### src/rtl/ttl_gate_exerciser_pkg.sv
// Shared types and constants for the TTL gate exerciser: FSM states, result widths
// and the vector-count rule.
package ttl_gate_exerciser_pkg;

   typedef enum logic [2:0] {
      ST_IDLE   = 3'd0,
      ST_DRIVE  = 3'd1,
      ST_SETTLE = 3'd2,
      ST_SAMPLE = 3'd3,
      ST_DONE   = 3'd4
   } state_t;

   localparam int                FAIL_W   = 8;
   localparam logic [FAIL_W-1:0] FAIL_SAT = 8'hFF;
   localparam int                IDX_W    = 5;

   function automatic int num_vectors(input int width);
      return 2 * width + 2;
   endfunction

endpackage

### src/rtl/ttl_gate_exerciser_vector_gen.sv
// Combinational test-vector table: vector k has the low (k/2) bits set, except the
// final index which is an alternating pattern with bit0 set.
module ttl_vector_gen
   import ttl_gate_exerciser_pkg::*;
#(
   parameter int WIDTH = 6
) (
   input  logic [IDX_W-1:0] k_i,
   output logic [WIDTH-1:0] vec_o
);

   localparam logic [IDX_W-1:0] ALT_IDX = IDX_W'(2 * WIDTH + 1);

   logic [IDX_W-1:0] ones;

   // Clear-then-set of bit i leaves the low i (odd k) or i+1 (even k) bits set.
   always_comb begin
      vec_o = '0;
      ones  = k_i >> 1;
      if (k_i == ALT_IDX) begin
         for (int b = 0; b < WIDTH; b++) vec_o[b] = ((b % 2) == 0);
      end else begin
         for (int b = 0; b < WIDTH; b++) vec_o[b] = (IDX_W'(b) < ones);
      end
   end

endmodule

### src/rtl/ttl_gate_exerciser.sv
// Self-test engine for hex single-input gate packages: drive vector, settle, sample, compare.
// Each vector costs SETTLE_CYCLES+2 cycles; all outputs are registered.
module ttl_gate_exerciser
   import ttl_gate_exerciser_pkg::*;
#(
   parameter int WIDTH         = 6,
   parameter int SETTLE_CYCLES = 4,
   parameter bit EXPECT_INVERT = 1'b1
) (
   input  logic              clk,
   input  logic              reset,
   input  logic              start,
   output logic [WIDTH-1:0]  stim_out,
   input  logic [WIDTH-1:0]  resp_in,
   output logic              busy,
   output logic              done,
   output logic              pass,
   output logic [FAIL_W-1:0] fail_count,
   output logic [IDX_W-1:0]  first_fail_index,
   output logic [WIDTH-1:0]  first_fail_resp
);

   localparam int               NUM_VEC  = num_vectors(WIDTH);
   localparam logic [IDX_W-1:0] LAST_IDX = IDX_W'(NUM_VEC - 1);
   localparam int               CNT_W    = (SETTLE_CYCLES > 1) ? $clog2(SETTLE_CYCLES) : 1;

   state_t              state_q, state_d;
   logic [IDX_W-1:0]    k_q, k_d;
   logic [CNT_W-1:0]    cnt_q, cnt_d;
   logic [WIDTH-1:0]    stim_q, stim_d;
   logic                busy_q, busy_d;
   logic                done_q, done_d;
   logic                pass_q, pass_d;
   logic [FAIL_W-1:0]   fail_q, fail_d;
   logic [IDX_W-1:0]    ffi_q, ffi_d;
   logic [WIDTH-1:0]    ffr_q, ffr_d;

   logic [WIDTH-1:0]    vec;
   logic [WIDTH-1:0]    expected;
   logic                mismatch;

   ttl_vector_gen #(.WIDTH(WIDTH)) u_vec (
      .k_i   (k_q),
      .vec_o (vec)
   );

   always_ff @(posedge clk) begin
      if (reset) begin
         state_q <= ST_IDLE;
         k_q     <= '0;
         cnt_q   <= '0;
         stim_q  <= '0;
         busy_q  <= 1'b0;
         done_q  <= 1'b0;
         pass_q  <= 1'b0;
         fail_q  <= '0;
         ffi_q   <= '0;
         ffr_q   <= '0;
      end else begin
         state_q <= state_d;
         k_q     <= k_d;
         cnt_q   <= cnt_d;
         stim_q  <= stim_d;
         busy_q  <= busy_d;
         done_q  <= done_d;
         pass_q  <= pass_d;
         fail_q  <= fail_d;
         ffi_q   <= ffi_d;
         ffr_q   <= ffr_d;
      end
   end

   always_comb begin
      state_d  = state_q;
      k_d      = k_q;
      cnt_d    = cnt_q;
      stim_d   = stim_q;
      busy_d   = busy_q;
      done_d   = done_q;
      pass_d   = pass_q;
      fail_d   = fail_q;
      ffi_d    = ffi_q;
      ffr_d    = ffr_q;
      // stim_q still holds vector(k) while sampling; X/Z on resp_in counts as a miss.
      expected = EXPECT_INVERT ? ~stim_q : stim_q;
      mismatch = (resp_in !== expected);

      case (state_q)
         ST_IDLE, ST_DONE: begin
            if (start) begin
               state_d = ST_DRIVE;
               k_d     = '0;
               fail_d  = '0;
               ffi_d   = '0;
               ffr_d   = '0;
               done_d  = 1'b0;
               pass_d  = 1'b0;
               busy_d  = 1'b1;
            end
         end
         ST_DRIVE: begin
            stim_d  = vec;
            cnt_d   = CNT_W'(SETTLE_CYCLES - 1);
            state_d = ST_SETTLE;
         end
         ST_SETTLE: begin
            if (cnt_q == '0) state_d = ST_SAMPLE;
            else             cnt_d   = cnt_q - CNT_W'(1);
         end
         ST_SAMPLE: begin
            if (mismatch) begin
               if (fail_q != FAIL_SAT) fail_d = fail_q + FAIL_W'(1);
               if (fail_q == '0) begin
                  ffi_d = k_q;
                  ffr_d = resp_in;
               end
            end
            if (k_q == LAST_IDX) begin
               state_d = ST_DONE;
               busy_d  = 1'b0;
               done_d  = 1'b1;
               pass_d  = (fail_d == '0);
            end else begin
               k_d     = k_q + IDX_W'(1);
               state_d = ST_DRIVE;
            end
         end
         default: state_d = ST_IDLE;
      endcase
   end

   assign stim_out         = stim_q;
   assign busy             = busy_q;
   assign done             = done_q;
   assign pass             = pass_q;
   assign fail_count       = fail_q;
   assign first_fail_index = ffi_q;
   assign first_fail_resp  = ffr_q;

endmodule

### config.mk
export PLATFORM = asap7
export DESIGN_NAME = ttl_gate_exerciser
export DESIGN_NICKNAME = d
export VERILOG_FILES = /design/src/rtl/ttl_gate_exerciser_pkg.sv /design/src/rtl/ttl_gate_exerciser_vector_gen.sv /design/src/rtl/ttl_gate_exerciser.sv
export SDC_FILE = /design/constraint.sdc
export NUM_CORES = 1
export LEC_CHECK = 0
export ABC_CLOCK_PERIOD_IN_PS = 240
export BUFFER_PORTS_ARGS = -buffer_cell BUFx3_ASAP7_75t_R
export CAP_MARGIN = 20
export CORE_MARGIN = 1
export CORE_UTILIZATION = 35
export CORNER = BC
export DETAILED_ROUTE_END_ITERATION = 6
export HOLD_SLACK_MARGIN = 3.0
export SLEW_MARGIN = 40
export SYNTH_ARGS = -nofsm -noshare
export SYNTH_HDL_FRONTEND = slang
export SYNTH_SLANG_ARGS = --single-unit
### constraint.sdc
# times in ps, capacitances in fF
create_clock -name clk -period 240 [get_ports clk]
set_input_delay 24 -clock clk [delete_from_list [all_inputs] [get_ports clk]]
set_output_delay 24 -clock clk [all_outputs]
set_load 10 [all_outputs]
==> out/metrics.cfg, run 1 <==
[outcome]
status=completed

[floorplanning]
start_util=0.3610
dieHeight_um=11.68
core_um2=90.83
die-area_um2=136.4
ios=37
fp.dieW_um=11.68
num_rows=35

[detailed_routing]
finalWirelength_um=624
vias=2386
dr.pass1.iters=2
wl_per_cell_um=1.638
routed-wl-m3_um=288
drtIter0Drc=86
drtAntennaViolNets=0
wirelength_m2_um=265
avgViaCountPerCell=6.262
m4_length_um=47
drc_errors=0

[power]
p_sw_frac=0.2935
intPower_uw=440.0
power_uw=622.7
p_leak_nw=25.52
p_seq_frac=0.425
comb_power_share=0.242
power.density_nw_per_um2=16090
p_switching_uw=182.8
ir_drop_uv=5067
clockPowerShare=0.333

[worst_setup_path]
start_kind=flop
endpoint_kind=flop
critical_path_arrival_ps=258
r2r_setup_slack_ps=9
timing.rr.start=stim_out[2]$_SDFFE_PP0P_
cpPeakStageDelay_ps=50
reg2regPathDepth=6
cp_cell_sequence=XNOR2x1, AND4x1, NAND2x2, AND4x2, OR3x1, AOI21x1
required_ps=267
r2r_end=first_fail_index[4]$_SDFFE_PP0P_
crit_slowest_cell=DFFHQNx1
worstPathMaxFanout=22
path_class=reg2reg

[sta]
rsz0062_at_grt=false
fin_crit_ps=231.5
finalHoldViolCount=0
maxSlewHeadroom=0.7389
skew_ps=3.690
fmax_mhz=4320
finalSetupTns_ps=0
worstMarginPinSlew_ps=83.54
setup_violations=0
finalCritPeriodShare=0.9644
maxSlewViolCount=0

[min_path]
holdPathEnd=first_fail_resp[0]$_SDFFE_PP0P_
hold_path.class=in2reg
hold_depth=4
hold_start=resp_in[0]

[cts]
cts_tree=built
cts.sinks=38
cts_setup_buffers=0
cts-root-buf=BUFx2
clk_pin_slew_ps=29
numCtsBuffers=5
h-tree-depth=2
clock_latency_ps=40
clock_path_buffers=2

[placed_design]
dp_hpwl_um=478
postPlaceCellArea_um2=36.97
io_buffers=36
place.gp.congestion=0.5536

[cells_and_area]
num_antenna_cells=0
fillerInstances=471
area_growth_pct=18.05
final_cell_area_um2=38.71
multi_input_area_um2=17.82
nNetsFinal=319
regArea_um2=11.08
drive_gt1_frac=0.3441

[global_routing]
grt.total_usage=0.05628
grt_max_degree=25
grt_pass1_wl_um=995
grt-ovfl-total=0
grt_pass1_vias=2196

[yosys]
ys_seq_area_frac=0.3379
avgSynthCellArea_um2=0.1228
synth_ff_type=DFFHQNx1
async_flop_share=0
ys_types=37
synth_top_area_cell=DFFHQNx1
syn_nets=276
synth_common_cells=INVx1 (44), DFFHQNx1 (38), OR3x1 (24), NAND2x1 (16), AOI21x1 (15)
yosys.cell_count.top_type=INVx1
netlist_area_um2=32.79
synth.area.top_cells=DFFHQNx1 (34%), OR3x1 (6.4%), INVx1 (5.9%), AOI21x1 (5.3%), NAND2x1 (4.3%)
synth_warnings=1
synth_top_area_share=0.3379
synthesis.instances=267
synth_seq_cells=38

[job]
maxCapViolCount=0

worst max path at each step:
stage                                                   to  slack [ps]                  startpoint
after detailed placement  first_fail_index[1]$_SDFFE_PP0P_          16    stim_out[2]$_SDFFE_PP0P_
after global placement    first_fail_index[0]$_SDFFE_PP0P_          20    stim_out[2]$_SDFFE_PP0P_
after CTS                 first_fail_index[1]$_SDFFE_PP0P_           9    stim_out[2]$_SDFFE_PP0P_
final                     first_fail_index[4]$_SDFFE_PP0P_           9    stim_out[2]$_SDFFE_PP0P_
after global routing      first_fail_index[2]$_SDFFE_PP0P_           2    stim_out[3]$_SDFFE_PP0P_
after floorplan                 fail_count[2]$_SDFFE_PP0P_          37  fail_count[4]$_SDFFE_PP0P_
logic make-up (layout without fill, tap and decap cells):
group	after synthesis	after routing	synth area share
AOI/OAI and AO/OA	64	64	0.2277
xor gates and xnor gates	7	7	0.03602
DFF	38	38	0.3379
buffers and inverters	63	107	0.1187
and+or+nand+nor	95	95	0.2797
final cells by class:
type | instances | share of cell area
Inverter | 44 | 0.04972
Tap cell | 70 | 0.05273
Sequential cell | 38 | 0.2863
Timing Repair Buffer | 55 | 0.1213
Multi-Input combinational cell | 166 | 0.4603
Clock buffer | 8 | 0.02976
state kept, by name, summed over array words and instances, names as in the netlist, 2 cells and up:
name              flops
fail_count            8
state_q               3
k_q                   5
first_fail_resp       6
stim_out              6
cnt_q                 2
first_fail_index      5
critical path, delay by kind of cell, from the launching register on:
family / cells / cell delay (ps)
and+or+nand+nor: 4 / 132
xor gates and xnor gates: 1 / 20
DFF: 1 / 50
AOI/OAI and AO/OA: 1 / 8
metrics by stage:
step	utilization	cells	hold WS, ps	setup WS [ps]
after global routing	0.4262	381	10.04	1.894
after floorplan	-	267	28.77	37.50
after detailed placement	0.4071	365	33.50	16.42
final	0.4262	381	10.82	8.544
after global placement	0.4071	365	33.59	19.83
after CTS	0.4262	381	9.612	9.235
layer usage:
layer / global-route usage / share of wire / vias up
M3: 0.1091 / 0.46 / 123
M5: 0.01592 / 0.037 / 0
M4: 0.01655 / 0.075 / 29
M6: 0 / 0 / 0
M7: 0 / 0 / -
M2: 0.1320 / 0.42 / 1259
M1: - / - / 975
power by group through the flow:
stage | clock [mW] | sequential [mW] | combinational [mW]
after detailed placement | 0 | 0.275 | 0.148
after global routing | 0.216 | 0.266 | 0.156
after global placement | 0 | 0.275 | 0.148
after CTS | 0.211 | 0.265 | 0.151
after floorplan | 0 | 0.273 | 0.128
final | 0.208 | 0.265 | 0.150
what timing repair did:
action / 4_1_cts / 5_1_grt
hold endpoints to repair: 7 / 0
gates resized for setup: 0 / 0
hold buffers: 8 / 0
cells in the final DEF (no fill, tap or decap), types with 2 or more instances in the layout:
cell and n:
NOR2x2 2, AOI21x1 15, AND4x2 4, AOI211x1 6, AND4x1 7, AO221x1 2
OAI22x1 3, INVx1 44, AND2x2 6, NOR2x1 11, AO21x2 2, XNOR2x1 4
OR4x1 5, XNOR2x2 2, DFFHQNx1 38, OAI21x1 5, AO21x1 10, OR2x2 2
OA21x2 12, BUFx2 13, BUFx3 47, NAND2x1 16, AND3x1 10, OR3x1 24
OA211x2 8
(Power assumes the default switching activity.)
==> run 2: changes to the inputs <==
Settings changed: REMOVE_ABC_BUFFERS set to 1.
==> out/metrics.cfg, run 2 (synthesis gave the netlist of run 1 again) <==
[worst_setup_path]
r2r_end=pass$_SDFFE_PP0P_
crit_family=simple AND/OR/NAND/NOR gates
timing.rr.start=stim_out[2]$_SDFFE_PP0P_
cp_cell_sequence=XNOR2x1, AND4x1, BUFx3, AO21x1, AO32x1, AND4x1, AO21x2
crit_end=pass$_SDFFE_PP0P_
worstSetupPathDepth=7  ; +1
worstSetupStartpoint=stim_out[2]$_SDFFE_PP0P_
reg2regPathDepth=7  ; +1
r2r_setup_slack_ps=24  ; +15 ps
crit_slowest_cell=DFFHQNx1
critical_path_arrival_ps=249  ; -10 ps
worstPathMaxFanout=6  ; -73%
crit_buf_inv=1  ; +1
required_ps=272  ; +5 ps
cpMostUsedCell=AND4x1
path_class=reg2reg
cpPeakStageDelay_ps=51  ; about the same
start_kind=flop
endpoint_kind=flop

[sta]
finalCritPeriodShare=0.9015  ; -0.06286
fin_crit_ps=216.4  ; -15.09 ps
worstMarginPinSlew_ps=80.55  ; -2.990 ps
fmax_mhz=4622  ; +7.0%
maxSlewViolCount=0  ; unchanged
rsz0062_at_grt=false
finalSetupTns_ps=0  ; unchanged
finalHoldViolCount=0  ; unchanged
holdWs_ps=3.949  ; -6.874 ps
skew_ps=3.821  ; +0.1310 ps
setup_violations=0  ; unchanged
maxSlewHeadroom=0.7483  ; +0.009345

[cts]
clock_latency_ps=40  ; about the same
clk_pin_slew_ps=28  ; about the same
cts-root-buf=BUFx2
h-tree-depth=2  ; unchanged
cts_setup_buffers=0  ; unchanged
clock_path_buffers=2  ; unchanged
cts.sinks=38  ; unchanged
cts_tree=built
numCtsBuffers=5  ; unchanged

[power]
p_switching_uw=182.2  ; -0.32%
p_leak_nw=25.44  ; -0.32%
power.density_nw_per_um2=16100  ; about the same
p_sw_frac=0.2928  ; -0.0007140
power_uw=622.3  ; about the same
p_seq_frac=0.427  ; +0.002
ir_drop_uv=4529  ; -11%
comb_power_share=0.241  ; about the same
clockPowerShare=0.333  ; about the same
intPower_uw=440.1  ; about the same

[placed_design]
place.gp.congestion=0.5755  ; +4.0%
dp_hpwl_um=461.1  ; -3.5%
postPlaceCellArea_um2=37.06  ; +0.24%
io_buffers=36  ; unchanged

[global_routing]
grt.total_usage=0.05585  ; -0.0004291
grt_use_m3=0.09896  ; -0.01017
grt-ovfl-total=0  ; unchanged
grt_max_degree=23  ; -8.0%
grt-busiest-layer=M2
use_m4=0.01774  ; +0.001182
grt_pass1_vias=2154  ; -1.9%
grtUsagem2=0.1367  ; +0.004619
grt_pass1_wl_um=1000  ; +0.50%

[cells_and_area]
nNetsFinal=318  ; -0.31%
largest_reg_flops=8  ; unchanged
layout_commonest_cell=BUFx3
mostFrequentLayoutCells=BUFx3 (48), INVx1 (44), DFFHQNx1 (38)
fillerInstances=476  ; +1.1%
final_cell_area_um2=38.65  ; -0.15%
area_growth_pct=17.88
utilization=0.4255  ; -0.0006420
drive_gt1_frac=0.3419  ; -0.002116
num_antenna_cells=0  ; unchanged

[detailed_routing]
drtIter0Drc=69  ; -20%
wl_per_cell_um=1.629  ; -0.54%
vias=2362  ; -1.0%
avgViaCountPerCell=6.216  ; -0.75%
dr.pass1.iters=4  ; +2
drtAntennaViolNets=0  ; unchanged
drc_errors=0  ; unchanged
finalWirelength_um=619  ; -0.80%

[floorplanning]
start_util=0.3610  ; unchanged
die-area_um2=136.4  ; unchanged
dieHeight_um=11.68  ; unchanged
num_rows=35  ; unchanged
core_um2=90.83  ; unchanged
fp.dieW_um=11.68  ; unchanged
ios=37  ; unchanged

[min_path]
hold_path.class=in2reg

[outcome]
status=completed

[job]
maxCapViolCount=0  ; unchanged

-- run 2: cell types whose count changed in the layout (fill, tap and decap cells not counted) --
cell	delta
BUFx2	-2
BUFx3	+1
-- run 2: worst register-to-register path, stage delays in order, from the launching register on --
cell	delay, ps
DFFHQNx1	51
XNOR2x1	21
AND4x1	36
BUFx3	25
AO21x1	15
AO32x1	24
AND4x1	23
AO21x2	15
-- run 2: power groups by stage --
| stage | clock [mW] | sequential (mW) | combinational (mW) |
|---|---|---|---|
| detailed placement | 0 | 0.275 | 0.148 |
| finish | 0.207 | 0.266 | 0.150 |
| global placement | 0 | 0.275 | 0.148 |
| global route | 0.215 | 0.267 | 0.156 |
| CTS | 0.210 | 0.266 | 0.151 |
| floorplan | 0 | 0.279 | 0.107 |
-- run 2: per-stage QoR --
step	worst slack, ps	instances
after global routing	15.38	380
after detailed placement	22.43	366
after CTS	22.60	380
after global placement	22.39	366
after floorplan	28.09	248
final	23.63	380
-- run 2: routing by layer --
metal	vias to the layer above	wire length, um
M5	0	23
M6	0	0
M7	-	0
M1	972	-
M3	108	274
M2	1258	270
M4	24	51
-- run 2: worst min path at each step --
stage	start	end	slack, ps	depth (start not counted)
3_5_place_dp	busy$_SDFFE_PP0P_	busy$_SDFFE_PP0P_	41	1
2_1_floorplan	reset	fail_count[3]$_SDFFE_PP0P_	19	1
4_1_cts	reset	k_q[2]$_SDFFE_PP0P_	5	2
6_report	reset	first_fail_index[1]$_SDFFE_PP0P_	4	2
3_3_place_gp	busy$_SDFFE_PP0P_	busy$_SDFFE_PP0P_	40	1
5_1_grt	reset	first_fail_index[1]$_SDFFE_PP0P_	4	2
-- run 2: final cells by class --
| type | instances | area [um2] | area share |
|---|---|---|---|
| clock buffer | 8 | 1.152 | 0.02980 |
| multi-input combinational | 166 | 17.82 | 0.4610 |
| inverter | 44 | 1.925 | 0.04979 |
| tap | 70 | 2.041 | 0.05281 |
| timing repair buffer | 54 | 4.636 | 0.1200 |
| sequential | 38 | 11.08 | 0.2867 |
-- run 2: what timing repair did --
item | 4_1_cts | 5_1_grt
resized for setup | 0 | 0
hold buffers | 6 | 0
endpoints found under the hold margin | 6 | 0
==> run 3: changes to the inputs <==
Settings changed: CORE_UTILIZATION 35 to 28.
==> out/metrics.cfg, run 3 (synthesis gave the netlist of run 1 again) <==
[outcome]
status=completed

[placed_design]
dp_hpwl_um=493.5  ; +7.0%
io_buffers=36  ; unchanged
place.gp.congestion=0.5812  ; +0.99%
dp_cells=377  ; +3.0%
pre_cts_slack_ps=26.17  ; +3.744 ps

[worst_setup_path]
timing.rr.start=stim_out[0]$_SDFFE_PP0P_
path_class=reg2reg
r2r_end=first_fail_index[4]$_SDFFE_PP0P_
crit_slowest_cell=AND4x2
cp_cell_sequence=XNOR2x2, AND2x6, NAND2x2, AND4x2, BUFx3, NAND2x1, AOI21x1
start_kind=flop
cpPeakStageDelay_ps=50  ; about the same
reg2regPathDepth=7  ; unchanged
crit_buf_inv=1  ; unchanged
crit_family=simple AND/OR/NAND/NOR gates
r2r_setup_slack_ps=18  ; -6 ps
critical_path_arrival_ps=251  ; +3 ps
endpoint_kind=flop
worstPathMaxFanout=19  ; +13
required_ps=269  ; -3 ps

[floorplanning]
dieHeight_um=12.82  ; +9.8%
core_um2=113.2  ; +25%
die-area_um2=164.4  ; +21%
fp.dieW_um=12.82  ; +9.8%
ios=37  ; unchanged
num_rows=39  ; +11%
start_util=0.2898  ; -0.07121

[cts]
cts_setup_buffers=0  ; unchanged
h-tree-depth=2  ; unchanged
cts_tree=built
clk_pin_slew_ps=19  ; -8 ps
cts-resized-gates=0  ; unchanged
clock_latency_ps=43  ; +4 ps
clock_path_buffers=2  ; unchanged
cts-root-buf=BUFx4
numCtsBuffers=5  ; unchanged
cts.sinks=38  ; unchanged

[global_routing]
grt_max_degree=26  ; +13%
grt-ovfl-total=0  ; unchanged
grt_pass1_vias=2255  ; +4.7%
grt_pass1_wl_um=1045  ; +4.5%
grt.total_usage=0.04944  ; -0.006420

[cells_and_area]
num_antenna_cells=0  ; unchanged
layout_commonest_cell=BUFx3
drive_gt1_frac=0.3482  ; +0.006307
area_growth_pct=18.72
largest_reg_flops=8  ; unchanged
mostFrequentLayoutCells=BUFx3 (51), INVx1 (44), DFFHQNx1 (38)
nNetsFinal=321  ; +0.94%
stdcell_count=391  ; +2.9%

[detailed_routing]
vias=2431  ; +2.9%
finalWirelength_um=663  ; +7.1%
drtIter0Drc=63  ; -8.7%
routed-wl-m3_um=315  ; +15%
wirelength_m2_um=276  ; +2.2%
dr.pass1.iters=4  ; unchanged
drtAntennaViolNets=0  ; unchanged
avgViaCountPerCell=6.217  ; about the same
drc_errors=0  ; unchanged
m4_length_um=48  ; -5.9%
top_layer=M5
wl_per_cell_um=1.696  ; +4.1%

[sta]
maxSlewViolCount=0  ; unchanged
setup_violations=0  ; unchanged
fin_crit_ps=222.1  ; +5.703 ps
fmax_mhz=4503  ; -2.6%
setup_slack_ps=17.93  ; -5.703 ps
worstMarginPinSlew_ps=79.89  ; -0.6620 ps
rsz0062_at_grt=false
finalHoldViolCount=0  ; unchanged
finalCritPeriodShare=0.9253  ; +0.02376
maxSlewHeadroom=0.7504  ; +0.002069
skew_ps=3.844  ; +0.02301 ps
holdWs_ps=7.899  ; +3.950 ps
finalSetupTns_ps=0  ; unchanged

[power]
ir_drop_uv=4383  ; -3.2%
power.density_nw_per_um2=15300  ; -4.9%
power_uw=595.8  ; -4.3%
p_leak_nw=25.60  ; +0.61%

[min_path]
holdPathEnd=first_fail_resp[1]$_SDFFE_PP0P_
hold_path.class=in2reg
hold_depth=4  ; +2
hold_start=resp_in[1]

[job]
maxCapViolCount=0  ; unchanged

==> run 3: cell count changes in the layout (fill, tap and decap cells not counted), sizes merged <==
cell  previous run  this run
BUF             62        65
==> run 3: per-stage QoR <==
step / util / cell area, um2
3_5_place_dp: 0.3319 / 37.56
4_1_cts: 0.3440 / 38.93
3_3_place_gp: 0.3319 / 37.56
5_1_grt: 0.3440 / 38.93
2_1_floorplan: - / 30.82
6_report: 0.3440 / 38.93
==> run 3: worst max-delay path by stage <==
stage	from	endpoint	slack (ps)	cells after the start
after floorplan	stim_out[2]$_SDFFE_PP0P_	first_fail_index[0]$_SDFFE_PP0P_	28	6
after global placement	stim_out[0]$_SDFFE_PP0P_	first_fail_index[2]$_SDFFE_PP0P_	29	7
after detailed placement	stim_out[0]$_SDFFE_PP0P_	first_fail_index[3]$_SDFFE_PP0P_	26	7
after CTS	stim_out[0]$_SDFFE_PP0P_	first_fail_index[3]$_SDFFE_PP0P_	24	7
after global routing	stim_out[0]$_SDFFE_PP0P_	first_fail_index[4]$_SDFFE_PP0P_	13	7
final	stim_out[0]$_SDFFE_PP0P_	first_fail_index[4]$_SDFFE_PP0P_	18	7
==> run 3: power by group <==
group,switching [mW],internal [mW],total (mW)
Sequential,0.00906,0.256,0.265
Combinational,0.0896,0.0648,0.154
Clock,0.0829,0.0932,0.176
==> run 3: worst register-to-register path, delay by kind of cell (launching register included) <==
kind / cells / stage delay [ps]
XOR/XNOR: 1 / 28
buffers and inverters: 1 / 36
AO/OA/AOI/OAI: 1 / 9
flip-flops: 1 / 42
AND/OR/NAND/NOR: 4 / 95
==> run 3: final cells by class <==
cell class / instances / area (um2)
inverters: 44 / 1.925
well taps: 78 / 2.274
fillers: 560 / 74.23
flip-flops and latches: 38 / 11.08
clock buffers: 8 / 0.9331
multi-input cells: 166 / 17.82
repair buffers: 57 / 4.899
==> run 3: routing by layer <==
metal / GRT usage / vias up
M2: 0.1118 / 1311
M6: 0 / 0
M7: 0 / -
M4: 0.01676 / 28
M1: - / 980
M5: 0.01831 / 0
M3: 0.09492 / 112
==> run 3: repair_timing <==
item,4_1_cts,5_1_grt
hold buffers,6,0
setup endpoints to repair,0,0
endpoints found under the hold margin,6,0
